===== config.mk =====
export PLATFORM = asap7
export DESIGN_NAME = pipe_hazard_ctrl_flat
export DESIGN_NICKNAME = d
export VERILOG_FILES = /design/src/rtl/pipe_hazard_ctrl_if.sv /design/src/rtl/pipe_hazard_ctrl.sv /design/src/flat_wrapper.sv
export SDC_FILE = /design/constraint.sdc
export NUM_CORES = 1
export LEC_CHECK = 0
export BUFFER_PORTS_ARGS = -buffer_cell BUFx2_ASAP7_75t_R
export CORE_AREA = 2.5 2.5 7.9 9.4
export CORNER = TC
export CTS_BUF_LIST = BUFx4_ASAP7_75t_R BUFx8_ASAP7_75t_R
export CTS_CLUSTER_SIZE = 12
export DETAILED_ROUTE_END_ITERATION = 8
export DIE_AREA = 0 0 10.4 11.9
export HOLD_SLACK_MARGIN = 15.0
export PLACE_DENSITY = 0.82
export SETUP_SLACK_MARGIN = 50.0
export SYNTH_ARGS = -nofsm -noshare
export SYNTH_HDL_FRONTEND = slang
export SYNTH_SLANG_ARGS = --single-unit

===== constraint.sdc =====
# times in ps, capacitances in fF
create_clock -name clk -period 314 [get_ports clk]
set_input_delay 15.7 -clock clk [delete_from_list [all_inputs] [get_ports clk]]
set_output_delay 15.7 -clock clk [all_outputs]
set_load 5 [all_outputs]

===== src/rtl/pipe_hazard_ctrl_if.sv =====
// Hazard control bundle between the pipeline datapath and the central hazard
// controller. The datapath reports register usage and memory/exception status.
// The controller returns per-stage stall/flush controls and forwarding selects.
interface hazard_intf;
    // Decode stage
    logic [4:0] rsD;
    logic [4:0] rtD;
    logic       branchD;
    // Execute stage
    logic [4:0] rsE;
    logic [4:0] rtE;
    logic [4:0] writeregE;
    logic       regwriteE;
    logic       memtoregE;
    logic       div_startE;
    // Memory stage
    logic [4:0] writeregM;
    logic       regwriteM;
    logic       memtoregM;
    logic       exceptionM;
    // Writeback stage
    logic [4:0] writeregW;
    logic       regwriteW;
    // Memory system status
    logic       imem_stall;
    logic       dmem_stall;
    // Controls returned to the datapath
    logic       stallF;
    logic       stallD;
    logic       stallE;
    logic       stallM;
    logic       flushD;
    logic       flushE;
    logic       flushM;
    logic       flushW;
    logic [1:0] forwardAE;
    logic [1:0] forwardBE;
    logic       forwardAD;
    logic       forwardBD;
    logic       div_busy;

    // Hazard controller side
    modport master (
        input  rsD, rtD, branchD,
        input  rsE, rtE, writeregE, regwriteE, memtoregE, div_startE,
        input  writeregM, regwriteM, memtoregM, exceptionM,
        input  writeregW, regwriteW,
        input  imem_stall, dmem_stall,
        output stallF, stallD, stallE, stallM,
        output flushD, flushE, flushM, flushW,
        output forwardAE, forwardBE, forwardAD, forwardBD,
        output div_busy
    );

    // Datapath side
    modport slave (
        output rsD, rtD, branchD,
        output rsE, rtE, writeregE, regwriteE, memtoregE, div_startE,
        output writeregM, regwriteM, memtoregM, exceptionM,
        output writeregW, regwriteW,
        output imem_stall, dmem_stall,
        input  stallF, stallD, stallE, stallM,
        input  flushD, flushE, flushM, flushW,
        input  forwardAE, forwardBE, forwardAD, forwardBD,
        input  div_busy
    );
endinterface


===== src/rtl/pipe_hazard_ctrl.sv =====
// Central hazard controller for the five-stage F/D/E/M/W pipeline.
// It generates stall/flush controls and operand forwarding selects.
// It sequences multi-cycle divides with a down-counter.
// On an exception it flushes the pipeline and waits in EXC_WAIT for an
// outstanding instruction fetch to return.
module pipe_hazard_ctrl #(
    parameter int DIV_CYCLES = 32
) (
    input  logic       clk,
    input  logic       resetn,
    hazard_intf.master hz
);

    localparam int CNT_W = $clog2(DIV_CYCLES);
    localparam logic [CNT_W-1:0] CNT_LOAD = CNT_W'(DIV_CYCLES - 1);

    typedef enum logic [1:0] {
        S_IDLE     = 2'd0,
        S_DIV      = 2'd1,
        S_EXC_WAIT = 2'd2
    } state_t;

    state_t           r_state;
    state_t           w_state_nxt;
    logic [CNT_W-1:0] r_cnt;
    logic [CNT_W-1:0] w_cnt_nxt;

    logic       w_lw;
    logic       w_br;
    logic       w_dv;
    logic       w_e_hits_d;
    logic       w_m_hits_d;
    logic [1:0] w_fwd_ae;
    logic [1:0] w_fwd_be;
    logic       w_fwd_ad;
    logic       w_fwd_bd;

    // Hazard detection and forwarding match logic; M wins over W for E operands
    always_comb begin
        w_e_hits_d = hz.regwriteE && (hz.writeregE != 5'd0) &&
                     ((hz.writeregE == hz.rsD) || (hz.writeregE == hz.rtD));
        w_m_hits_d = hz.memtoregM && (hz.writeregM != 5'd0) &&
                     ((hz.writeregM == hz.rsD) || (hz.writeregM == hz.rtD));
        w_lw = hz.memtoregE && w_e_hits_d;
        w_br = hz.branchD && (w_e_hits_d || w_m_hits_d);
        w_dv = ((r_state == S_IDLE) && hz.div_startE) ||
               ((r_state == S_DIV) && (r_cnt != '0));

        w_fwd_ae = 2'b00;
        if (hz.regwriteM && (hz.writeregM != 5'd0) && (hz.writeregM == hz.rsE))
            w_fwd_ae = 2'b10;
        else if (hz.regwriteW && (hz.writeregW != 5'd0) && (hz.writeregW == hz.rsE))
            w_fwd_ae = 2'b01;

        w_fwd_be = 2'b00;
        if (hz.regwriteM && (hz.writeregM != 5'd0) && (hz.writeregM == hz.rtE))
            w_fwd_be = 2'b10;
        else if (hz.regwriteW && (hz.writeregW != 5'd0) && (hz.writeregW == hz.rtE))
            w_fwd_be = 2'b01;

        w_fwd_ad = hz.regwriteM && (hz.writeregM != 5'd0) && (hz.writeregM == hz.rsD);
        w_fwd_bd = hz.regwriteM && (hz.writeregM != 5'd0) && (hz.writeregM == hz.rtD);
    end

    // Next-state and divide counter; an exception aborts any divide in progress
    always_comb begin
        w_state_nxt = r_state;
        w_cnt_nxt   = r_cnt;
        if (hz.exceptionM) begin
            w_state_nxt = hz.imem_stall ? S_EXC_WAIT : S_IDLE;
            w_cnt_nxt   = '0;
        end else begin
            case (r_state)
                S_IDLE: begin
                    if (hz.div_startE && !hz.dmem_stall) begin
                        w_state_nxt = S_DIV;
                        w_cnt_nxt   = CNT_LOAD;
                    end
                end
                S_DIV: begin
                    // The counter keeps running under dmem_stall; only the exit waits
                    if (r_cnt != '0)
                        w_cnt_nxt = r_cnt - CNT_W'(1);
                    else if (!hz.dmem_stall)
                        w_state_nxt = S_IDLE;
                end
                S_EXC_WAIT: begin
                    if (!hz.imem_stall)
                        w_state_nxt = S_IDLE;
                end
                default: begin
                    w_state_nxt = S_IDLE;
                    w_cnt_nxt   = '0;
                end
            endcase
        end
    end

    // Stall/flush controls: exception first, then EXC_WAIT, then the outermost stall cause
    always_comb begin
        hz.stallF    = 1'b0;
        hz.stallD    = 1'b0;
        hz.stallE    = 1'b0;
        hz.stallM    = 1'b0;
        hz.flushD    = 1'b0;
        hz.flushE    = 1'b0;
        hz.flushM    = 1'b0;
        hz.flushW    = 1'b0;
        hz.forwardAE = 2'b00;
        hz.forwardBE = 2'b00;
        hz.forwardAD = 1'b0;
        hz.forwardBD = 1'b0;
        hz.div_busy  = 1'b0;
        if (!resetn) begin
            hz.flushD = 1'b1;
            hz.flushE = 1'b1;
            hz.flushM = 1'b1;
            hz.flushW = 1'b1;
        end else begin
            hz.forwardAE = w_fwd_ae;
            hz.forwardBE = w_fwd_be;
            hz.forwardAD = w_fwd_ad;
            hz.forwardBD = w_fwd_bd;
            hz.div_busy  = (r_state == S_DIV) || ((r_state == S_IDLE) && hz.div_startE);
            if (hz.exceptionM) begin
                // All stalls released so F loads the exception vector
                hz.flushD = 1'b1;
                hz.flushE = 1'b1;
                hz.flushM = 1'b1;
                hz.flushW = 1'b1;
            end else if (r_state == S_EXC_WAIT) begin
                // The wrong-path fetch is discarded, including on the return cycle
                hz.flushD = 1'b1;
                hz.stallF = hz.imem_stall;
            end else if (hz.dmem_stall) begin
                hz.stallF = 1'b1;
                hz.stallD = 1'b1;
                hz.stallE = 1'b1;
                hz.stallM = 1'b1;
                hz.flushW = 1'b1;
            end else if (w_dv) begin
                hz.stallF = 1'b1;
                hz.stallD = 1'b1;
                hz.stallE = 1'b1;
                hz.flushM = 1'b1;
            end else if (w_lw || w_br) begin
                hz.stallF = 1'b1;
                hz.stallD = 1'b1;
                hz.flushE = 1'b1;
            end else if (hz.imem_stall) begin
                hz.stallF = 1'b1;
                hz.flushD = 1'b1;
            end
        end
    end

    // State and counter registers with synchronous active-low reset
    always_ff @(posedge clk) begin
        if (!resetn) begin
            r_state <= S_IDLE;
            r_cnt   <= '0;
        end else begin
            r_state <= w_state_nxt;
            r_cnt   <= w_cnt_nxt;
        end
    end

endmodule


===== src/flat_wrapper.sv =====
// flat-port wrapper written by rule: the top's interface ports become plain ports
module pipe_hazard_ctrl_flat 
#(
    parameter int DIV_CYCLES = 32
)
  (clk, resetn, hz_rsD, hz_rtD, hz_branchD, hz_rsE, hz_rtE, hz_writeregE, hz_regwriteE, hz_memtoregE, hz_div_startE, hz_writeregM, hz_regwriteM, hz_memtoregM, hz_exceptionM, hz_writeregW, hz_regwriteW, hz_imem_stall, hz_dmem_stall, hz_stallF, hz_stallD, hz_stallE, hz_stallM, hz_flushD, hz_flushE, hz_flushM, hz_flushW, hz_forwardAE, hz_forwardBE, hz_forwardAD, hz_forwardBD, hz_div_busy);
  hazard_intf hz_i ();
  input  logic clk;
  input  logic resetn;
  input wire logic [$bits(hz_i.rsD)-1:0] hz_rsD;
  input wire logic [$bits(hz_i.rtD)-1:0] hz_rtD;
  input wire logic [$bits(hz_i.branchD)-1:0] hz_branchD;
  input wire logic [$bits(hz_i.rsE)-1:0] hz_rsE;
  input wire logic [$bits(hz_i.rtE)-1:0] hz_rtE;
  input wire logic [$bits(hz_i.writeregE)-1:0] hz_writeregE;
  input wire logic [$bits(hz_i.regwriteE)-1:0] hz_regwriteE;
  input wire logic [$bits(hz_i.memtoregE)-1:0] hz_memtoregE;
  input wire logic [$bits(hz_i.div_startE)-1:0] hz_div_startE;
  input wire logic [$bits(hz_i.writeregM)-1:0] hz_writeregM;
  input wire logic [$bits(hz_i.regwriteM)-1:0] hz_regwriteM;
  input wire logic [$bits(hz_i.memtoregM)-1:0] hz_memtoregM;
  input wire logic [$bits(hz_i.exceptionM)-1:0] hz_exceptionM;
  input wire logic [$bits(hz_i.writeregW)-1:0] hz_writeregW;
  input wire logic [$bits(hz_i.regwriteW)-1:0] hz_regwriteW;
  input wire logic [$bits(hz_i.imem_stall)-1:0] hz_imem_stall;
  input wire logic [$bits(hz_i.dmem_stall)-1:0] hz_dmem_stall;
  output wire logic [$bits(hz_i.stallF)-1:0] hz_stallF;
  output wire logic [$bits(hz_i.stallD)-1:0] hz_stallD;
  output wire logic [$bits(hz_i.stallE)-1:0] hz_stallE;
  output wire logic [$bits(hz_i.stallM)-1:0] hz_stallM;
  output wire logic [$bits(hz_i.flushD)-1:0] hz_flushD;
  output wire logic [$bits(hz_i.flushE)-1:0] hz_flushE;
  output wire logic [$bits(hz_i.flushM)-1:0] hz_flushM;
  output wire logic [$bits(hz_i.flushW)-1:0] hz_flushW;
  output wire logic [$bits(hz_i.forwardAE)-1:0] hz_forwardAE;
  output wire logic [$bits(hz_i.forwardBE)-1:0] hz_forwardBE;
  output wire logic [$bits(hz_i.forwardAD)-1:0] hz_forwardAD;
  output wire logic [$bits(hz_i.forwardBD)-1:0] hz_forwardBD;
  output wire logic [$bits(hz_i.div_busy)-1:0] hz_div_busy;
  assign hz_i.rsD = hz_rsD;
  assign hz_i.rtD = hz_rtD;
  assign hz_i.branchD = hz_branchD;
  assign hz_i.rsE = hz_rsE;
  assign hz_i.rtE = hz_rtE;
  assign hz_i.writeregE = hz_writeregE;
  assign hz_i.regwriteE = hz_regwriteE;
  assign hz_i.memtoregE = hz_memtoregE;
  assign hz_i.div_startE = hz_div_startE;
  assign hz_i.writeregM = hz_writeregM;
  assign hz_i.regwriteM = hz_regwriteM;
  assign hz_i.memtoregM = hz_memtoregM;
  assign hz_i.exceptionM = hz_exceptionM;
  assign hz_i.writeregW = hz_writeregW;
  assign hz_i.regwriteW = hz_regwriteW;
  assign hz_i.imem_stall = hz_imem_stall;
  assign hz_i.dmem_stall = hz_dmem_stall;
  assign hz_stallF = hz_i.stallF;
  assign hz_stallD = hz_i.stallD;
  assign hz_stallE = hz_i.stallE;
  assign hz_stallM = hz_i.stallM;
  assign hz_flushD = hz_i.flushD;
  assign hz_flushE = hz_i.flushE;
  assign hz_flushM = hz_i.flushM;
  assign hz_flushW = hz_i.flushW;
  assign hz_forwardAE = hz_i.forwardAE;
  assign hz_forwardBE = hz_i.forwardBE;
  assign hz_forwardAD = hz_i.forwardAD;
  assign hz_forwardBD = hz_i.forwardBD;
  assign hz_div_busy = hz_i.div_busy;
  pipe_hazard_ctrl #(.DIV_CYCLES(DIV_CYCLES)) u_core (.clk(clk), .resetn(resetn), .hz(hz_i));
endmodule

==> key figures <==
Status
  – Outcome: finished, final reports clean

Yosys
  – Syn nets: 179
  – Count of cell types in the netlist: 26
  – Post-synthesis sequential area ratio: 0.118
  – XOR/XNOR Fraction of Synth Area: 0.379
  – Syn_area_per_cell: 0.131 um2
  – Post-synthesis simple-gate area fraction: 0.252
  – Largest family of logic cells by synthesized area: XOR/XNOR gates
  – Post-Syn Instances: 132
  – Post-synthesis adder-cell area fraction: 0
  – Seq cells post-synth: 7
  – Synth warn: 1
  – Post-synthesis compound-gate area fraction: 0.206
  – Synthesized area: 17.4 um2

Global routing
  – Grt total ovfl: 0
  – Global-route wire length before repair: 821 um
  – Largest net degree at the start of global routing: 10
  – GR Util All Layers: 0.0526
  – Vias in the first global route: 1718

Timing
  – Setup Viol. Count Final: 0
  – Final Slew Violations: 0
  – Fmax: 3.59 GHz
  – Clk_skew: 1.02 ps
  – Final period util: 0.888
  – Period minus WS final: 279 ps
  – WHS: 20.7 ps
  – Hold Fails Final Rpt: 0
  – Setup TNS: 0 ps
  – Least-Margin Pin Slew: 63.3 ps
  – RSZ-0062 raised after global routing: true
  – Relative slew margins: 0.802

Routing
  – M2 wire length: 132 um
  – Drt total wl: 548 um
  – Avg WL per Cell: 2.14 um
  – Detail Route Antenna Nets: 0
  – Vias per inst: 6.25
  – Routed vias: 1600
  – M3 Routed Length: 253 um
  – Routed M4 length: 91 um
  – DR pass1 iterations: 2
  – Top sig layer: M5
  – DR iter-0 viols: 32
  – Residual DRC: 0

Clock network
  – TritonCTS clock tree: done
  – Root buf cell: BUFx4
  – CTS max path bufs: 2
  – Skew-Pair Late Insertion Delay: 46 ps
  – Sink Count: 7
  – Cts bufs inserted: 3
  – Worst-path clk slew: 12 ps
  – H-tree levels: 1

Setup path
  – Crit Path Class: reg2out
  – Crit Path Max Fanout: 3
  – CP Buf/Inv Count: 1
  – Crit start category: flip-flop
  – RR Endpoint: u_core.r_cnt[2]
  – Worst path arrival time: 263 ps
  – Critical R2R Launch: u_core.r_state[0]
  – Reg2Reg Setup Slack: 76 ps
  – CP max stage cell: DFFHQNx1
  – WP data required: 298 ps
  – Reg2reg path depth: 6
  – CP max stage delay: 56 ps
  – Cells along the critical path: AND5x2 > NAND2x2 > AO21x1 > OA31x2 > AO21x2 > BUFx6f
  – Worst setup EP type: output port
  – Cell family with most CP delay: compound AO/OA/AOI/OAI gates

Finish
  – Fin util: 0.715
  – Syn-to-layout area delta: 42.7%
  – Antenna Cells: 0
  – Commonest non-fill, non-tap cell in the layout: BUFx2
  – Commonest cells after routing, fill and taps aside: BUFx2, XNOR2x2, BUFx3
  – Layout cell share with drive strength beyond 1: 0.707
  – Fin nets: 256
  – Fill cell count: 178

Place
  – HPWL Detailed: 485 um
  – Port bufs: 61
  – GP Congestion: 0.544

Floorplanning
  – Die Area: 124 um2
  – # rows: 24
  – Die height: 11.9 um
  – Starting Density: 0.501
  – I/O pins: 62
  – Die W: 10.4 um
  – Core Box Area: 34.6 um2

Job
  – Max-cap viol count: 0

Hold path
  – Hold wc startpoint: hz_dmem_stall
  – Hold Crit Depth: 3
  – Worst Hold End: u_core.r_cnt[4]
  – Hold Crit Class: in2reg

Pwr
  – LEAKAGE: 0.0217 uW
  – Pwr/cell area: 5340 nW/um2
  – Worst IR Drop VDD: 3.10 mV
## synth_stat cells
master / number / area, um2
XNOR2x2: 41 / 6.58
AND3x1: 10 / 0.875
AO21x1: 10 / 0.875
INVx1: 9 / 0.394
DFFHQNx1: 7 / 2.04
OA211x2: 6 / 0.700
AND4x1: 5 / 0.510
AOI21x1: 5 / 0.583
NAND2x1: 5 / 0.437
OA21x2: 5 / 0.510
AND2x2: 4 / 0.350
AND5x1: 4 / 0.467
AND5x2: 3 / 0.875
OR5x1: 3 / 0.350
BUFx4f: 2 / 0.233
OAI21x1: 2 / 0.233
OR2x2: 2 / 0.175
AO21x2: 1 / 0.102
AO221x1: 1 / 0.146
AOI221x1: 1 / 0.204
BUFx3: 1 / 0.0875
INVx3: 1 / 0.0729
NAND2x2: 1 / 0.146
NOR2x1: 1 / 0.0875
OA31x2: 1 / 0.219
OR4x1: 1 / 0.102
## area by class of cell
cell class              instances  area [um2]  share of cell area
multi-input cells             112        14.6               0.591
repair buffers                 75        5.79               0.234
flip-flops and latches          7        2.04              0.0825
well taps                      48        1.40              0.0565
inverters                      10       0.481              0.0194
clock buffers                   4       0.408              0.0165
## registers in the layout (all words and copies together) (netlist names)
| register | count |
|---|---|
| u_core.r_cnt | 5 |
| u_core.r_state | 2 |
## power by group
| part | total (uW) | internal [uW] | switching (uW) |
|---|---|---|---|
| clock network | 31.8 | 22.6 | 9.24 |
| logic | 71.6 | 41.2 | 30.4 |
| registers | 28.8 | 28.0 | 0.776 |
| total | 132 | 91.8 | 40.4 |
## worst reg2reg max path, stage by stage (launching register included)
cell and delay (ps):
DFFHQNx1 60, INVx3 16, BUFx3 23, OR4x1 47
NAND2x2 32, AO21x1 24, AND3x1 24
## worst max path at each step
stage	startpoint	to	depth (start not counted)
floorplan	u_core.r_cnt[1]	hz_stallF	5
global route	u_core.r_cnt[2]	hz_stallF	6
CTS	u_core.r_cnt[0]	hz_stallF	6
global placement	u_core.r_cnt[1]	hz_stallF	6
detailed placement	u_core.r_cnt[1]	hz_stallF	6
finish	u_core.r_cnt[4]	hz_stallF	6
## per-stage QoR
| step | instance area (um2) | cells | setup slack, ps | power (uW) |
|---|---|---|---|---|
| 6_report | 24.8 | 256 | 35.2 | 132 |
| 4_1_cts | 24.4 | 253 | 33.7 | 132 |
| 5_1_grt | 24.8 | 256 | 30.8 | 137 |
| 2_1_floorplan | 17.4 | 132 | 65.2 | 75.3 |
| 3_5_place_dp | 23.1 | 240 | 50.1 | 96.7 |
| 3_3_place_gp | 23.1 | 240 | 53.5 | 95.1 |
## logic make-up after synthesis
| group | count (synthesis) |
|---|---|
| xor gates and xnor gates | 41 |
| AOI/OAI and AO/OA | 32 |
| buffers and inverters | 13 |
| and+or+nand+nor | 39 |
| DFF | 7 |
## what timing repair did
action / 4_1_cts / 5_1_grt
setup buffers: 7 / 3
gates resized for setup: 6 / 1
hold endpoints to repair: 1 / 0
endpoints found under the setup margin: 5 / 3
hold buffers: 2 / 0
pin swaps: 4 / 1
## routing by layer
metal | global-route usage | vias to the layer above
M6 | 0 | 0
M5 | 0.0428 | 0
M1 | - | 629
M2 | 0.0677 | 818
M4 | 0.0445 | 39
M3 | 0.106 | 114
M7 | 0 | -
Power figures use the tool's default switching activity.
